### config.mk
export PLATFORM = asap7
export DESIGN_NAME = mux_pipe_n
export DESIGN_NICKNAME = d
export VERILOG_FILES = /design/src/rtl/mips_pipe_pkg.sv /design/src/rtl/mux_sel_n.sv /design/src/rtl/mux_pipe_n.sv
export SDC_FILE = /design/constraint.sdc
export NUM_CORES = 1
export LEC_CHECK = 0
export ABC_AREA = 0
export BUFFER_PORTS_ARGS = -buffer_cell BUFx2_ASAP7_75t_R
export CELL_PAD_IN_SITES_DETAIL_PLACEMENT = 1
export CELL_PAD_IN_SITES_GLOBAL_PLACEMENT = 2
export CORE_MARGIN = 1
export CORE_UTILIZATION = 31
export CORNER = TC
export CTS_BUF_LIST = BUFx8_ASAP7_75t_R
export DETAILED_ROUTE_END_ITERATION = 12
export HOLD_SLACK_MARGIN = 15.0
export PLACE_DENSITY_LB_ADDON = 0.1
export REMOVE_ABC_BUFFERS = 1
export SLEW_MARGIN = 10
export SYNTH_ARGS = -nofsm -noshare
export SYNTH_HDL_FRONTEND = slang
export SYNTH_SLANG_ARGS = --single-unit
### constraint.sdc
# times in ps, capacitances in fF
create_clock -name clk -period 200 [get_ports clk]
set_input_delay 40 -clock clk [delete_from_list [all_inputs] [get_ports clk]]
set_output_delay 40 -clock clk [all_outputs]
set_load 2 [all_outputs]
### src/rtl/mips_pipe_pkg.sv
// Shared constants and helpers for the N-way pipelined selector.
// Holds the skid-buffer state encoding, the select-width helper and the
// statistics counter width.
package mips_pipe_pkg;

  // Occupancy of the two-entry skid buffer
  localparam logic [1:0] ST_EMPTY = 2'd0;
  localparam logic [1:0] ST_ONE   = 2'd1;
  localparam logic [1:0] ST_TWO   = 2'd2;

  // Width of the optional drain / error counters
  localparam int unsigned STAT_W = 16;

  // Select field width: ceil(log2(n)), never below one bit
  function automatic int unsigned sel_width(input int unsigned n);
    int unsigned w;
    w = 32'($clog2(n));
    return (w < 1) ? 1 : w;
  endfunction

endpackage

### src/rtl/mux_sel_n.sv
// Combinational N-way selector.
// Ports:
//   a_flat : N packed WIDTH-bit sources, source i at [i*WIDTH +: WIDTH]
//   sel    : source index
//   data   : selected source, 0 when sel is out of range
//   err    : sel >= N
module mux_sel_n
  import mips_pipe_pkg::*;
#(
  parameter int unsigned WIDTH = 5,
  parameter int unsigned N     = 2,
  parameter int unsigned SEL_W = sel_width(N)
) (
  input  logic [N*WIDTH-1:0] a_flat,
  input  logic [SEL_W-1:0]   sel,
  output logic [WIDTH-1:0]   data,
  output logic               err
);

  // Compare against every legal index; out-of-range selects fall through to 0
  always_comb begin
    data = '0;
    err  = (32'(sel) >= N);
    for (int unsigned i = 0; i < N; i++) begin
      if (32'(sel) == i) begin
        data = a_flat[i*WIDTH +: WIDTH];
      end
    end
  end

endmodule

### src/rtl/mux_pipe_n.sv
// N-way selector registered behind a valid/ready handshake with a
// two-entry skid buffer (head drives y/y_err, skid absorbs one stall).
// Ports:
//   clk, rst            : rising-edge clock, asynchronous active-high reset
//   a_flat, sel         : packed sources and source index, sampled on accept
//   in_valid, in_ready  : upstream handshake (in_ready depends on state only)
//   y, y_err, out_valid : head beat and its out-of-range flag
//   out_ready           : downstream accepts the head
//   beat_cnt, err_cnt   : saturating drain counters, present only when
//                         MUX_PIPE_STATS_EN is defined
module mux_pipe_n
  import mips_pipe_pkg::*;
#(
  parameter int unsigned WIDTH = 5,
  parameter int unsigned N     = 2,
  // Derived from N; do not override
  parameter int unsigned SEL_W = sel_width(N)
) (
  input  logic               clk,
  input  logic               rst,
  input  logic [N*WIDTH-1:0] a_flat,
  input  logic [SEL_W-1:0]   sel,
  input  logic               in_valid,
  output logic               in_ready,
  output logic [WIDTH-1:0]   y,
  output logic               y_err,
  output logic               out_valid,
  input  logic               out_ready
`ifdef MUX_PIPE_STATS_EN
  ,
  output logic [STAT_W-1:0]  beat_cnt,
  output logic [STAT_W-1:0]  err_cnt
`endif
);

  logic [1:0]       state_q, state_d;
  logic [WIDTH-1:0] head_data_q, head_data_d;
  logic             head_err_q, head_err_d;
  logic [WIDTH-1:0] skid_data_q, skid_data_d;
  logic             skid_err_q, skid_err_d;

  logic [WIDTH-1:0] sel_data;
  logic             sel_err;
  logic             accept;
  logic             drain;

  mux_sel_n #(
    .WIDTH (WIDTH),
    .N     (N),
    .SEL_W (SEL_W)
  ) u_sel (
    .a_flat (a_flat),
    .sel    (sel),
    .data   (sel_data),
    .err    (sel_err)
  );

  // Handshake decoded from registered state only
  assign in_ready  = !rst && (state_q != ST_TWO);
  assign out_valid = (state_q != ST_EMPTY);
  assign accept    = in_valid && in_ready;
  assign drain     = out_valid && out_ready;

  assign y     = head_data_q;
  assign y_err = head_err_q;

  // State and payload register
  always_ff @(posedge clk or posedge rst) begin
    if (rst) begin
      state_q     <= ST_EMPTY;
      head_data_q <= '0;
      head_err_q  <= 1'b0;
      skid_data_q <= '0;
      skid_err_q  <= 1'b0;
    end else begin
      state_q     <= state_d;
      head_data_q <= head_data_d;
      head_err_q  <= head_err_d;
      skid_data_q <= skid_data_d;
      skid_err_q  <= skid_err_d;
    end
  end

  // Next state; invalid entries are zeroed so y reads 0 when empty
  always_comb begin
    state_d     = state_q;
    head_data_d = head_data_q;
    head_err_d  = head_err_q;
    skid_data_d = skid_data_q;
    skid_err_d  = skid_err_q;

    case (state_q)
      ST_EMPTY: begin
        if (accept) begin
          state_d     = ST_ONE;
          head_data_d = sel_data;
          head_err_d  = sel_err;
        end
      end

      ST_ONE: begin
        if (accept && drain) begin
          head_data_d = sel_data;
          head_err_d  = sel_err;
        end else if (accept) begin
          state_d     = ST_TWO;
          skid_data_d = sel_data;
          skid_err_d  = sel_err;
        end else if (drain) begin
          state_d     = ST_EMPTY;
          head_data_d = '0;
          head_err_d  = 1'b0;
        end
      end

      ST_TWO: begin
        // in_ready is low here, so only a drain can happen
        if (drain) begin
          state_d     = ST_ONE;
          head_data_d = skid_data_q;
          head_err_d  = skid_err_q;
          skid_data_d = '0;
          skid_err_d  = 1'b0;
        end
      end

      default: begin
        state_d     = ST_EMPTY;
        head_data_d = '0;
        head_err_d  = 1'b0;
        skid_data_d = '0;
        skid_err_d  = 1'b0;
      end
    endcase
  end

`ifdef MUX_PIPE_STATS_EN
  logic [STAT_W-1:0] beat_cnt_q;
  logic [STAT_W-1:0] err_cnt_q;

  // Saturating drain counters, updated on the drain edge
  always_ff @(posedge clk or posedge rst) begin
    if (rst) begin
      beat_cnt_q <= '0;
      err_cnt_q  <= '0;
    end else if (drain) begin
      if (beat_cnt_q != '1) begin
        beat_cnt_q <= beat_cnt_q + STAT_W'(1);
      end
      if (head_err_q && (err_cnt_q != '1)) begin
        err_cnt_q <= err_cnt_q + STAT_W'(1);
      end
    end
  end

  assign beat_cnt = beat_cnt_q;
  assign err_cnt  = err_cnt_q;
`endif

endmodule

### asap7_excerpts/config.mk
# Some lines of asap7/config.mk
# A value set with ?= is a default, which the design's own settings replace.
export DONT_USE_CELLS          = *x1p*_ASAP7* *xp*_ASAP7*
export DONT_USE_CELLS          += SDF* ICG*
export IO_PLACER_H             ?= M4
export IO_PLACER_V             ?= M5
export PLACE_DENSITY ?= 0.60
export MIN_ROUTING_LAYER       ?= M2
export MIN_CLK_ROUTING_LAYER   ?= M4
export MAX_ROUTING_LAYER       ?= M7
### asap7_excerpts/tech.lef
# Some lines of asap7/lef/asap7_tech_1x_201209.lef
LAYER M2
  TYPE ROUTING ;
  DIRECTION HORIZONTAL ;
  WIDTH 0.018 ;
  PITCH 0.045 0.036 ;
END M2
LAYER M3
  TYPE ROUTING ;
  DIRECTION VERTICAL ;
  PITCH 0.036 ;
  WIDTH 0.018 ;
END M3
LAYER M4
  TYPE ROUTING ;
  DIRECTION HORIZONTAL ;
  PITCH 0.048 ;
  WIDTH 0.024 ;
END M4
LAYER M5
  TYPE ROUTING ;
  DIRECTION VERTICAL ;
  PITCH 0.048 ;
  WIDTH 0.024 ;
END M5
LAYER M6
  TYPE ROUTING ;
  DIRECTION HORIZONTAL ;
  PITCH 0.064 ;
  WIDTH 0.032 ;
END M6
LAYER M7
  TYPE ROUTING ;
  DIRECTION VERTICAL ;
  PITCH 0.064 ;
  WIDTH 0.032 ;
  TYPE ROUTING ;
  DIRECTION VERTICAL ;
END M7
# Some lines of asap7/lef/asap7sc7p5t_28_R_1x_220121a.lef
SITE asap7sc7p5t
  CLASS CORE ;
  SIZE 0.054 BY 0.270 ;
END asap7sc7p5t
### asap7_excerpts/setRC.tcl
# Some lines of asap7/setRC.tcl
# kohm/um and fF/um, for estimates until the routed wires are extracted.
set_layer_rc -layer M2 -resistance 4.62311E-02 -capacitance 1.84542E-01
set_layer_rc -layer M3 -resistance 3.63251E-02 -capacitance 1.53955E-01
set_layer_rc -layer M4 -resistance 2.03083E-02 -capacitance 1.89434E-01
set_layer_rc -layer M5 -resistance 1.93005E-02 -capacitance 1.71593E-01
set_layer_rc -layer M6 -resistance 1.18619E-02 -capacitance 1.76146E-01
set_layer_rc -layer M7 -resistance 1.25311E-02 -capacitance 1.47030E-01
set_wire_rc -signal -resistance 3.23151E-02 -capacitance 1.73323E-01
set_wire_rc -clock -resistance 5.13971E-02 -capacitance 1.44549E-01
### asap7_excerpts/cells.lib
/* Excerpt of the cell library that the flow read, with its values unchanged. Cells: for some kinds
   of gate, the type with the most instances after synthesis of the first run. Some cells of the
   worst setup path after synthesis of the first run are included. Delay tables are given for some
   arcs of that path. Where several tables fit an arc's edges, the slowest sets its delay; tables
   that set no delay on this path are left out. Further tables are examples, with their first few
   index points only. All files have the units and conditions of the first. Other cells, attributes
   and tables are omitted. */
/* asap7/lib/NLDM/asap7sc7p5t_AO_RVT_TT_nldm_211120.lib.gz */
library (asap7sc7p5t_AO_RVT_TT_nldm_211120) {
  delay_model : table_lookup;
  capacitive_load_unit (1,ff);
  leakage_power_unit : "1pW";
  time_unit : "1ps";
  voltage_unit : "1V";
  input_threshold_pct_fall : 50;
  input_threshold_pct_rise : 50;
  nom_temperature : 25;
  nom_voltage : 0.7;
  output_threshold_pct_fall : 50;
  output_threshold_pct_rise : 50;
  slew_lower_threshold_pct_fall : 10;
  slew_lower_threshold_pct_rise : 10;
  slew_upper_threshold_pct_fall : 90;
  slew_upper_threshold_pct_rise : 90;
  operating_conditions (PVT_0P7V_25C) {
    process : 1;
    temperature : 25;
    voltage : 0.7;
  }
  lu_table_template (delay_template_7x7_x1) {
    variable_1 : input_net_transition;
    variable_2 : total_output_net_capacitance;
  }
  cell (AO21x1_ASAP7_75t_R) {
    area : 0.08748;
    leakage_power () {
      value : 121.333;
    }
    pin (Y) {
      direction : output;
      function : "(A1 * A2) + (B)";
    }
    pin (A1) {
      direction : input;
      capacitance : 0.556025;
    }
    pin (A2) {
      direction : input;
      capacitance : 0.57002;
    }
    pin (B) {
      direction : input;
      capacitance : 0.570737;
    }
  }
  cell (AO32x1_ASAP7_75t_R) {
    area : 0.11664;
    pin (Y) {
      direction : output;
      function : "(A1 * A2 * A3) + (B1 * B2)";
      timing () {
        related_pin : "A2";
        timing_sense : positive_unate;
        timing_type : combinational;
        when : "(A1 * A3 * B1 * !B2)";
        cell_fall (delay_template_7x7_x1) {
          index_1 ("5, 10, 20, 40, 80, 160, 320");
          index_2 ("0.72, 1.44, 2.88, 5.76, 11.52, 23.04, 46.08");
          values ( \
            "27.9101, 31.3193, 37.0162, 47.084, 66.0722, 103.543, 178.255", \
            "29.265, 32.6726, 38.382, 48.4406, 67.4479, 104.912, 179.625", \
            "31.847, 35.2684, 40.9667, 51.0312, 70.0348, 107.504, 182.214", \
            "36.9044, 40.3343, 46.0531, 56.0601, 75.1261, 112.592, 187.307", \
            "44.726, 48.3124, 54.225, 64.4389, 83.5407, 121.023, 195.726", \
            "56.2879, 60.1572, 66.3762, 76.8244, 96.0623, 133.644, 208.389", \
            "73.5703, 77.9102, 84.6239, 95.5315, 115.037, 152.609, 227.491" \
          );
        }
      }
    }
    pin (A1) {
      direction : input;
      capacitance : 0.502399;
    }
    pin (A2) {
      direction : input;
      capacitance : 0.416872;
    }
    pin (A3) {
      direction : input;
      capacitance : 0.465327;
    }
    pin (B1) {
      direction : input;
      capacitance : 0.443051;
    }
    pin (B2) {
      direction : input;
      capacitance : 0.401133;
    }
  }
}
/* asap7/lib/NLDM/asap7sc7p5t_INVBUF_RVT_TT_nldm_220122.lib.gz */
library (asap7sc7p5t_INVBUF_RVT_TT_nldm_211120) {
  lu_table_template (delay_template_7x7_x1) {
    variable_1 : input_net_transition;
    variable_2 : total_output_net_capacitance;
  }
  cell (BUFx6f_ASAP7_75t_R) {
    area : 0.1458;
    pin (Y) {
      direction : output;
      function : "A";
      timing () {
        related_pin : "A";
        timing_sense : positive_unate;
        timing_type : combinational;
        cell_fall (delay_template_7x7_x1) {
          index_1 ("5, 10, 20, 40, 80, 160, 320");
          index_2 ("2.88, 5.76, 11.52, 23.04, 46.08, 92.16, 184.32");
          values ( \
            "15.8558, 18.1043, 21.8641, 28.5753, 41.4033, 66.7055, 117.228", \
            "17.6858, 19.9362, 23.7036, 30.4251, 43.2495, 68.5685, 119.083", \
            "21.2604, 23.4789, 27.2467, 33.9522, 46.7578, 72.028, 122.543", \
            "27.2737, 29.6023, 33.501, 40.2615, 53.0502, 78.4474, 128.971", \
            "35.5785, 38.1133, 42.1747, 49.1103, 61.9839, 87.2891, 137.748", \
            "46.8189, 49.6562, 54.0969, 61.3466, 74.2953, 99.6163, 150.213", \
            "62.2754, 65.5446, 70.569, 78.3292, 91.6669, 116.761, 167" \
          );
        }
      }
    }
    pin (A) {
      direction : input;
      capacitance : 1.20287;
    }
  }
  cell (INVx1_ASAP7_75t_R) {
    area : 0.04374;
    leakage_power () {
      value : 51.1588;
    }
    pin (Y) {
      direction : output;
      function : "!A";
    }
    pin (A) {
      direction : input;
      capacitance : 0.619928;
    }
  }
}
/* asap7/lib/NLDM/asap7sc7p5t_OA_RVT_TT_nldm_211120.lib.gz */
library (asap7sc7p5t_OA_RVT_TT_nldm_211120) {
  cell (OA21x2_ASAP7_75t_R) {
    area : 0.10206;
    leakage_power () {
      value : 177.822;
    }
    pin (Y) {
      direction : output;
      function : "(A1 * B) + (A2 * B)";
    }
    pin (A1) {
      direction : input;
      capacitance : 0.554684;
    }
    pin (A2) {
      direction : input;
      capacitance : 0.584891;
    }
    pin (B) {
      direction : input;
      capacitance : 0.572654;
    }
  }
}
/* asap7/lib/NLDM/asap7sc7p5t_SEQ_RVT_TT_nldm_220123.lib */
library (asap7sc7p5t_SEQ_RVT_TT_nldm_220123) {
  power_lut_template (passive_power_template_7x1) {
    variable_1 : input_transition_time;
  }
  cell (DFFASRHQNx1_ASAP7_75t_R) {
    area : 0.37908;
    leakage_power () {
      value : 288.555;
    }
    pin (QN) {
      direction : output;
      function : "IQN";
    }
    pin (CLK) {
      direction : input;
      capacitance : 0.462899;
      internal_power () {
        when : "(!D * !RESETN * !SETN * !QN)";
        rise_power (passive_power_template_7x1) {
          index_1 ("5, 10, 20");
          values ( \
            "0.267014, 0.264108, 0.259228" \
          );
        }
      }
    }
    pin (D) {
      direction : input;
      capacitance : 0.561679;
    }
    pin (RESETN) {
      direction : input;
      capacitance : 0.73979;
    }
    pin (SETN) {
      direction : input;
      capacitance : 1.07945;
    }
    ff (IQN,IQNN) {
      clear : "!SETN";
      clocked_on : "CLK";
      next_state : "!D";
      preset : "!RESETN";
    }
  }
}
/* asap7/lib/NLDM/asap7sc7p5t_SIMPLE_RVT_TT_nldm_211120.lib.gz */
library (asap7sc7p5t_SIMPLE_RVT_TT_nldm_211120) {
  cell (AND2x2_ASAP7_75t_R) {
    area : 0.08748;
    leakage_power () {
      value : 149.786;
    }
    pin (Y) {
      direction : output;
      function : "(A * B)";
    }
    pin (A) {
      direction : input;
      capacitance : 0.483326;
    }
    pin (B) {
      direction : input;
      capacitance : 0.526322;
    }
  }
}
======== Use of the excerpt's cells after synthesis of the first run ========
cells by type
  cell                           count  area (sq um)
  INVx1                          16     0.700
  DFFASRHQNx1                    12     4.549
  AO21x1                         11     0.962
  OA21x2                         8      0.816
  AND2x2                         8      0.700
  BUFx6f                         1      0.146
  AO32x1                         1      0.117
  types not in the excerpt (16)  41     4.214
  total                          98     12.203

======== Cell delays on the worst setup path before layout of the first run ========
No wires, ideal clock.
launch
  path type ............................... register to register
  clock arrival at the launching flip-flop .. 0.0 ps
arcs
  cell         pins       edge in and out  input slew (ps)  fanout  load capacitance (fF)  arc delay (ps)  arrival at the output (ps)
  DFFASRHQNx1  CLK to QN  rise to rise     0.0              2       2.30                   59.9            59.9
  INVx3        A to Y     rise to fall     34.1             9       5.21                   17.6            77.4
  OR3x1        C to Y     fall to fall     19.6             2       1.37                   34.3            111.7
  AO32x1       A2 to Y    fall to fall     16.4             1       1.20                   33.2            144.9
  BUFx6f       A to Y     fall to fall     15.1             10      7.43                   22.8            167.8
  AO221x1      C to Y     fall to fall     13.2             1       1.00                   32.8            200.5
  AND2x4       A to Y     fall to fall     14.1             1       0.56                   20.1            220.6
at the end point
  data arrival time ....................... 220.6 ps
  data required time ...................... 192.3 ps
  path slack .............................. -28.3 ps

==> results.yml, run 1 <==
timing:
  period_share: 1.15
  setup-violations-final: 12
  post-route-min-period_ps: 230
  post-route-worst-setup-slack_ps: -30.0
  worst_slew_pin_slew_ps: 48.9
  slew-limit-headroom: 0.847
  clock_skew_ps: 0.859
  grt_setup_unrepaired: "yes"
  finalMaxSlewViolations: 0
  tns_ps: -225
  final_number_of_hold_violating_endpoints: 0
  whs_ps: 29.0
  achievable-frequency_mhz: 4350
synth:
  syn-mean-instance-area_um2: 0.125
  synthesized_instance_count: 98
  synth_cell_types: 23
  synth_sequential_area_ratio: 0.373
  mappedNetlistArea_um2: 12.2
  synth-seq-cells: 12
  synth.yosys.warnings: 1
critical_path:
  worst-setup-path-type: "reg2reg"
  cp.depth: 6
  worst_setup_sp: "state_q[1]"
  startpoint_type: "flip-flop"
  worstSetupEndpoint: "y[1]"
  reg2reg_to: "y[1]"
  path_delay_family: "simple AND/OR/NAND/NOR gates"
  path_cells: "INVx3, OR3x1, AO32x1, BUFx3, NAND2x1, AND2x4"
  worstPathMaxFanout: 5
  critical_path.slowest_cell: "DFFASRHQNx1"
  rrSetupSlack_ps: -30
  endpoint_kind: "flip-flop"
  crit-reg2reg-launch: "state_q[1]"
  largest_stage_delay_on_the_critical_path_ps: 66
  cp_num_buf_inv: 2
  worst-endpoint-required_ps: 226
  cell_depth_of_the_worst_flop_to_flop_path: 6
  crit_arrival_ps: 256
route:
  drt_iter0_markers: 3
  count_of_vias_placed_by_the_detailed_router: 1003
  detail_route.vias_per_cell: 5.12
  post_drt_wl_per_cell_um: 1.46
  post-route-drc-count: 0
  drt_first_pass_iters: 2
  routed_wirelength_um: 287
  drt.antenna.violating_nets: 0
place:
  hpwlAfterDp_um: 242
  placedInstanceArea_um2: 16.6
  gp_routability_congestion: 0.483
  portBuffers: 21
worst_hold_path:
  hold_path_class: "in2async"
floorplanning:
  num_io_pins: 23
  design.die.area_um2: 68.5
  row_count: 22
  die_w_um: 8.27
  initial_core_util: 0.331
  die-height_um: 8.27
  core_area_um2: 36.9
clocking:
  tritoncts_num_sinks: 12
  cts_tree: "built"
  clock-root-buffer: "BUFx8"
  insertion_delay_ps: 43
  clkTransAtPathRegs_ps: 12
  clk_path_buf_depth: 2
  ctsHtreeMaxLevel: 1
  cts-buffers-inserted: 3
run_status:
  result_of_the_run: "finished, violations left"
  violations: "negative setup slack"
finish:
  layout-drive-gt1-share: 0.474
  n_fill_cell: 265
  insertedDiodeCount: 0
  areaGrowthSynthToFinish_pct: 46.2
  nNetsFinal: 168
  finalInstanceArea_um2: 17.8
grt:
  groute.usage.overall: 0.0571
  groute.layer.m3.usage: 0.124
  grt_pass1_vias: 1087
  grt_overflow_total: 0
  grt_busiest_layer: "M3"
  first_pass_grt_wire_length_um: 473
  grt_start_max_net_pins: 14
  grt_util_m4: 0.0197
  grt.m2_usage: 0.108
pwr:
  power.static_leakage_nw: 13.7
  maximum_vdd_ir_drop_uv: 3920
  power.density_cell_area_nw_per_um2: 18900
flow_run:
  max_cap_violations: 0
## per-stage QoR
stage	power, W	setup slack (ps)	utilization	cells
6_report	0.000338	-30.0	0.484	196
5_1_grt	0.000350	-35.8	0.484	196
4_1_cts	0.000335	-30.5	0.475	193
3_5_place_dp	0.000236	-31.6	0.449	186
3_3_place_gp	0.000233	-25.8	0.449	186
2_1_floorplan	0.000189	-77.6	-	105
## registers in the layout (all words and copies together), names as in the netlist
name	flops
y	5
skid_data_q	5
state_q	2
## synthesized netlist by cell type
cell          n  area share
OR2x4         4       0.038
AND2x2        8       0.057
NOR2x1        2       0.014
AO32x1        1      0.0096
AOI21x1       2       0.019
BUFx4         1      0.0084
AND3x1        6       0.043
AO21x1       11       0.079
TIEHIx1       1      0.0036
BUFx2         2       0.012
BUFx6f        1       0.012
AND2x4        4       0.048
OR3x1         2       0.014
INVx3         1      0.0060
DFFASRHQNx1  12        0.37
NAND2x1       8       0.057
TIELOx1       1      0.0036
AOI22x1       1       0.012
INVx1        16       0.057
AO221x1       4       0.048
OR4x1         1      0.0084
OA21x2        8       0.067
OAI21x1       1      0.0096
## final cells by class
type	count	area [um^2]	area share
Clock buffer	4	0.700	0.0392
Inverter	17	0.773	0.0433
Multi-Input combinational cell	63	6.40	0.359
Sequential cell	12	4.55	0.255
Tap cell	44	1.28	0.0719
Tie cell	13	0.569	0.0319
Timing Repair Buffer	43	3.57	0.200
## routing by layer
layer  vias up  wire length [um]  part of all wire
M3          46               150              0.52
M5           0                12             0.042
M4          14                19             0.066
M7           -                 0                 0
M2         529               105              0.37
M6           0                 0                 0
M1         414                 -                 -
## kinds of logic after synthesis
kind of cell | count (synthesis) | share of synthesized area
buf+inv | 21 | 0.0956
compound gates | 28 | 0.244
other cells | 2 | 0.00717
simple gates | 35 | 0.281
flops | 12 | 0.373
## cells in the final DEF, fill, tap and decap left out
cell	count
BUFx2	21
BUFx3	20
INVx1	16
DFFASRHQNx1	12
TIEHIx1	12
AO21x1	11
NAND2x1	8
AND2x2	8
OA21x2	8
AND3x1	6
OR2x4	4
AO221x1	4
AND2x4	4
BUFx8	4
OR3x1	2
NOR2x1	2
AOI21x1	2
BUFx6f	2
INVx3	1
AO32x1	1
AOI22x1	1
OR4x1	1
OAI21x1	1
TIELOx1	1
## worst reg2reg max path: stages, from the launching register on
cell	delay (ps)
DFFASRHQNx1	66
INVx3	15
OR3x1	32
AO32x1	36
BUFx3	28
NAND2x1	17
AND2x4	20
## worst min-delay path by stage
| stage | to | cells past startpoint | from |
|---|---|---|---|
| final | state_q[1] | 3 | rst |
| after global routing | state_q[1] | 3 | rst |
| after CTS | state_q[1] | 3 | rst |
| after detailed placement | skid_data_q[3] | 1 | skid_data_q[3] |
| after global placement | skid_data_q[3] | 1 | skid_data_q[3] |
| after floorplan | skid_data_q[0] | 1 | rst |
## repair_timing
action                                 CTS  global route
endpoints found under the hold margin    0             0
hold buffers                             0             0
gates resized for setup                  1             0
setup endpoints to repair               12            12
setup buffers                            2             3
gates cloned                             1             0
pin swaps                                6             3
## report_power, final
| part | leakage [nW] | internal (W) | switching [W] |
|---|---|---|---|
| Clock | 0.955 | 0.0000674 | 0.0000264 |
| Sequential | 1.97 | 0.0000850 | 0.0000119 |
| Combinational | 10.8 | 0.0000840 | 0.0000630 |
No activity file was read; power rests on OpenSTA's default activity.
==> run 2: changes to the inputs <==
Settings changed: CELL_PAD_IN_SITES_DETAIL_PLACEMENT 1 to 2, HOLD_SLACK_MARGIN 15.0 to 8.0.
==> run 2 against run 1 <==
The flow still finishes with violations (negative setup slack). Sequential cell count did not move. Sequential power increased by 0.6%. Non-clock buffer count stayed put. Clock skew is essentially flat. Worst hold slack gained 0.28 ps. First-iteration DRC count rose to 5.0 times the previous value. Largest cell class unchanged. Highest routed layer unchanged.
==> results.yml, run 2 (synthesis gave the netlist of run 1 again) <==
place:
  dpl_worst_slack_ps: -28.7
  placedInstanceArea_um2: 16.6
  gp_routability_congestion: 0.483
  hpwlAfterDp_um: 253
  portBuffers: 21
timing:
  achievable-frequency_mhz: 4320
  final_number_of_hold_violating_endpoints: 0
  setup-violations-final: 12
  tns_ps: -237
  slew-limit-headroom: 0.852
  post-route-min-period_ps: 231
  period_share: 1.16
  clock_skew_ps: 0.900
  grt_setup_unrepaired: "yes"
  worst_slew_pin_slew_ps: 47.4
  finalMaxSlewViolations: 0
  post-route-worst-setup-slack_ps: -31.2
floorplanning:
  design.die.area_um2: 68.5
  core_area_um2: 36.9
  die-height_um: 8.27
  num_io_pins: 23
  die_w_um: 8.27
  row_count: 22
  initial_core_util: 0.331
grt:
  grt.m2_usage: 0.119
  groute.layer.m3.usage: 0.134
  grt_busiest_layer: "M3"
  grt_start_max_net_pins: 14
  first_pass_grt_wire_length_um: 508
  grt_overflow_total: 0
  groute.usage.overall: 0.0621
  grt_util_m4: 0.0197
  grt_pass1_vias: 1119
finish:
  layout-drive-gt1-share: 0.480
  areaGrowthSynthToFinish_pct: 46.2
  finalInstanceArea_um2: 17.8
  insertedDiodeCount: 0
  ff_latch_area_um2: 4.55
  multi_input_comb_area_um2: 6.46
  layout_common_cells: "21 x BUFx3, 21 x BUFx2, 16 x INVx1"
  nNetsFinal: 168
  n_fill_cell: 265
route:
  post_drt_wl_per_cell_um: 1.56
  drt_first_pass_iters: 4
  post-route-drc-count: 0
  count_of_vias_placed_by_the_detailed_router: 1029
  drt_iter0_markers: 15
  drt.antenna.violating_nets: 0
  detail_route.vias_per_cell: 5.25
  routed_wirelength_um: 306
critical_path:
  endpoint_kind: "flip-flop"
  largest_stage_delay_on_the_critical_path_ps: 65
  crit-reg2reg-launch: "state_q[1]"
  critical_path.slowest_cell: "DFFASRHQNx1"
  worst-endpoint-required_ps: 239
  rrSetupSlack_ps: -31
  crit_arrival_ps: 270
  path_cells: "INVx3, OR3x1, AO32x1, BUFx6f, AO221x1, AND2x4"
  cell_depth_of_the_worst_flop_to_flop_path: 6
  startpoint_type: "flip-flop"
  worstPathMaxFanout: 5
  worst-setup-path-type: "reg2reg"
  reg2reg_to: "y[4]"
worst_hold_path:
  hold_path_class: "in2async"
pwr:
  power.static_leakage_nw: 13.7
  power.density_cell_area_nw_per_um2: 18900
  maximum_vdd_ir_drop_uv: 3790
run_status:
  result_of_the_run: "finished, violations left"
  violations: "negative setup slack"
clocking:
  ctsHtreeMaxLevel: 1
  cts-buffers-inserted: 3
  clock-root-buffer: "BUFx8"
  clkTransAtPathRegs_ps: 12
  clk_path_buf_depth: 2
  cts_tree: "built"
  tritoncts_num_sinks: 12
  insertion_delay_ps: 43
flow_run:
  max_cap_violations: 0
run 2: changes by cell type in the layout (fill, tap and decap cells not counted):
cell,previous run,this run
BUFx3,20,21
NAND2x2,0,1
NAND2x1,8,7
BUFx6f,2,1
run 2: per-layer routing:
| metal | share of wire | wire length (um) |
|---|---|---|
| M2 | 0.37 | 114 |
| M3 | 0.52 | 160 |
| M4 | 0.052 | 16 |
| M5 | 0.046 | 14 |
| M6 | 0 | 0 |
| M7 | 0 | 0 |
run 2: per-stage QoR:
step / power [W] / hold slack (ps) / std cells / utilization
6_report: 0.000338 / 29.3 / 196 / 0.484
5_1_grt: 0.000351 / 31.4 / 196 / 0.484
4_1_cts: 0.000338 / 29.8 / 194 / 0.479
3_5_place_dp: 0.000236 / 56.8 / 186 / 0.449
3_3_place_gp: 0.000233 / 56.4 / 186 / 0.449
2_1_floorplan: 0.000189 / 45.8 / 105 / -
run 2: where the power goes:
group          leakage [nW]  internal (W)  switching (W)   total, W
Clock                 0.955     0.0000674      0.0000272  0.0000946
Combinational          10.8     0.0000825      0.0000635   0.000146
Sequential             1.97     0.0000850      0.0000125  0.0000975
run 2: worst max-delay path by stage:
stage / startpoint / endpoint / slack, ps / cells after the start
5_1_grt: state_q[1] / y[0] / -38 / 6
3_5_place_dp: state_q[1] / y[0] / -29 / 6
3_3_place_gp: state_q[1] / y[1] / -26 / 6
4_1_cts: state_q[1] / y[1] / -30 / 6
2_1_floorplan: state_q[1] / y[0] / -78 / 5
6_report: state_q[1] / y[4] / -31 / 6
run 2: what timing repair did:
| item | 4_1_cts | 5_1_grt |
|---|---|---|
| cloned | 1 | 0 |
| hold buffers | 0 | 0 |
| gates resized for setup | 2 | 0 |
| pin swaps | 8 | 2 |
| setup buffers | 3 | 2 |
| setup endpoints to repair | 12 | 13 |
run 2: area by class of cell:
cell class / instances / area share
inverters: 17 / 0.0433
repair buffers: 43 / 0.197
tie cells: 13 / 0.0319
multi-input cells: 63 / 0.362
clock buffers: 4 / 0.0392
well taps: 44 / 0.0719
flip-flops and latches: 12 / 0.255
run 2: worst max-delay path, delay by kind of cell, from the launching register on:
family	cells	cell delay (ps)
AND/OR/NAND/NOR	2	52
buffers and inverters	2	38
flip-flops	1	65
AO/OA/AOI/OAI	2	70
==> run 3: changes to the inputs <==
Settings changed: CORE_UTILIZATION 31 to 35, PLACE_DENSITY_LB_ADDON 0.1 to 0.2, TNS_END_PERCENT set to 30.
Clock period 200 ps to 290 ps, I/O delays scaled along.
==> run 3 against run 2 <==
The run now ends clean. Combinational power fell by 43%. Sequential power fell by 30%. Die area fell by 8.7%. Routed wire length fell by 11%. Total power fell by 36%. Largest power group unchanged. First-iteration DRC count rose by 130%. Clock power fell by 32%. Utilization barely moved. Sequential cell count did not move.
==> results.yml, run 3 (synthesis gave the netlist of run 1 again) <==
clocking:
  post_cts.resized_instances: 0
  cts-buffers-inserted: 3
  post-cts-setup-buffers: 0
  cts_tree: "built"
  cts_hold_repair.buffers: 0
  clkTransAtPathRegs_ps: 12
  clock-root-buffer: "BUFx8"
  tritoncts_num_sinks: 12
  clk_path_buf_depth: 2
  ctsHtreeMaxLevel: 1
  insertion_delay_ps: 43
critical_path:
  worst-setup-path-type: "reg2out"
  endpoint_kind: "primary output"
  rrSetupSlack_ps: 36
  crit_arrival_ps: 218
  startpoint_type: "flip-flop"
  worst-endpoint-required_ps: 232
  worstPathMaxFanout: 7
finish:
  nNetsFinal: 149
  most_frequent_standard_cell_in_the_layout_excluding_fill_and_tap_cells: "BUFx2"
  areaGrowthSynthToFinish_pct: 31.2
  layout-drive-gt1-share: 0.398
  insertedDiodeCount: 0
  layout_common_cells: "21 x BUFx2, 16 x INVx1, 12 x DFFASRHQNx1, 12 x TIEHIx1, 11 x AO21x1"
  fin_util: 0.484
timing:
  achievable-frequency_mhz: 3620
  setup-violations-final: 0
  finalMaxSlewViolations: 0
  grt_setup_unrepaired: "no"
  post-route-min-period_ps: 276
  final_number_of_hold_violating_endpoints: 0
  clock_skew_ps: 1.01
  post-route-worst-setup-slack_ps: 13.9
  worst_slew_pin_slew_ps: 86.0
  whs_ps: 48.3
  tns_ps: 0
  slew-limit-headroom: 0.731
  period_share: 0.952
route:
  post_drt_wl_per_cell_um: 1.55
  drt_iter0_markers: 35
  routed_wirelength_um: 271
  drt_first_pass_iters: 2
  post-route-drc-count: 0
  drt.antenna.violating_nets: 0
  detail_route.vias_per_cell: 5.49
  count_of_vias_placed_by_the_detailed_router: 961
floorplanning:
  design.die.area_um2: 62.5
  row_count: 21
  die-height_um: 7.90
  initial_core_util: 0.369
  core_area_um2: 33.1
  num_io_pins: 23
  die_w_um: 7.90
place:
  hpwlAfterDp_um: 222
  gp_routability_congestion: 0.475
  portBuffers: 21
  dpl_worst_slack_ps: 33.4
pwr:
  maximum_vdd_ir_drop_uv: 5790
  power.static_leakage_nw: 11.2
  power.density_cell_area_nw_per_um2: 13500
grt:
  grt_start_max_net_pins: 14
  groute.usage.overall: 0.0602
  grt_pass1_vias: 1042
  grt_overflow_total: 0
  first_pass_grt_wire_length_um: 458
run_status:
  result_of_the_run: "finished clean"
flow_run:
  max_cap_violations: 0
worst_hold_path:
  hold_path_class: "in2async"
## run 3: changes by cell type in the layout (fill, tap and decap cells not counted)
| cell | previous run | this run |
|---|---|---|
| BUFx6f | 1 | 0 |
| NAND2x1 | 7 | 8 |
| NAND2x2 | 1 | 0 |
| BUFx3 | 21 | 3 |
## run 3: critical path: stages, from the launching register on
cell and delay [ps]:
DFFASRHQNx1 80, BUFx3 37, AND2x2 26, NOR2x1 10
BUFx2 21
## run 3: worst paths after layout
| path | from | to | cells after the start |
|---|---|---|---|
| worst min register to register | skid_data_q[3] | skid_data_q[3] | 1 |
| min in group clk | out_ready | state_q[1] | 3 |
| max in group asynchronous | rst | y[1] | 3 |
| worst max register to register | state_q[1] | y[2] | 5 |
| worst max-delay path | state_q[0] | in_ready | 4 |
| worst min-delay path | rst | skid_data_q[3] | 3 |
## run 3: through the flow
step,instances,power [W],area [um^2]
after floorplan,105,0.000130,12.3
after global routing,175,0.000225,16.0
after detailed placement,171,0.000153,15.3
final,175,0.000216,16.0
after CTS,175,0.000218,16.0
after global placement,171,0.000151,15.3
## run 3: cell type report
type | instances | area (um^2)
clock buffer | 4 | 0.700
fill | 223 | 17.1
inverter | 17 | 0.773
multi-input combinational | 63 | 6.40
sequential | 12 | 4.55
tap | 42 | 1.22
tie | 13 | 0.569
timing repair buffer | 24 | 1.79
## run 3: per-layer routing
metal,GRT usage,vias up,wire length (um)
M7,0,-,0
M6,0,0,0
M5,0.0279,0,17
M4,0.0193,19,17
M3,0.129,39,139
M2,0.117,527,97
M1,-,376,-
## run 3: report_power, final
part           internal (W)  switching, W  leakage [nW]
Combinational     0.0000450     0.0000386          8.25
Sequential        0.0000586    0.00000923          1.97
Clock             0.0000465     0.0000180         0.955
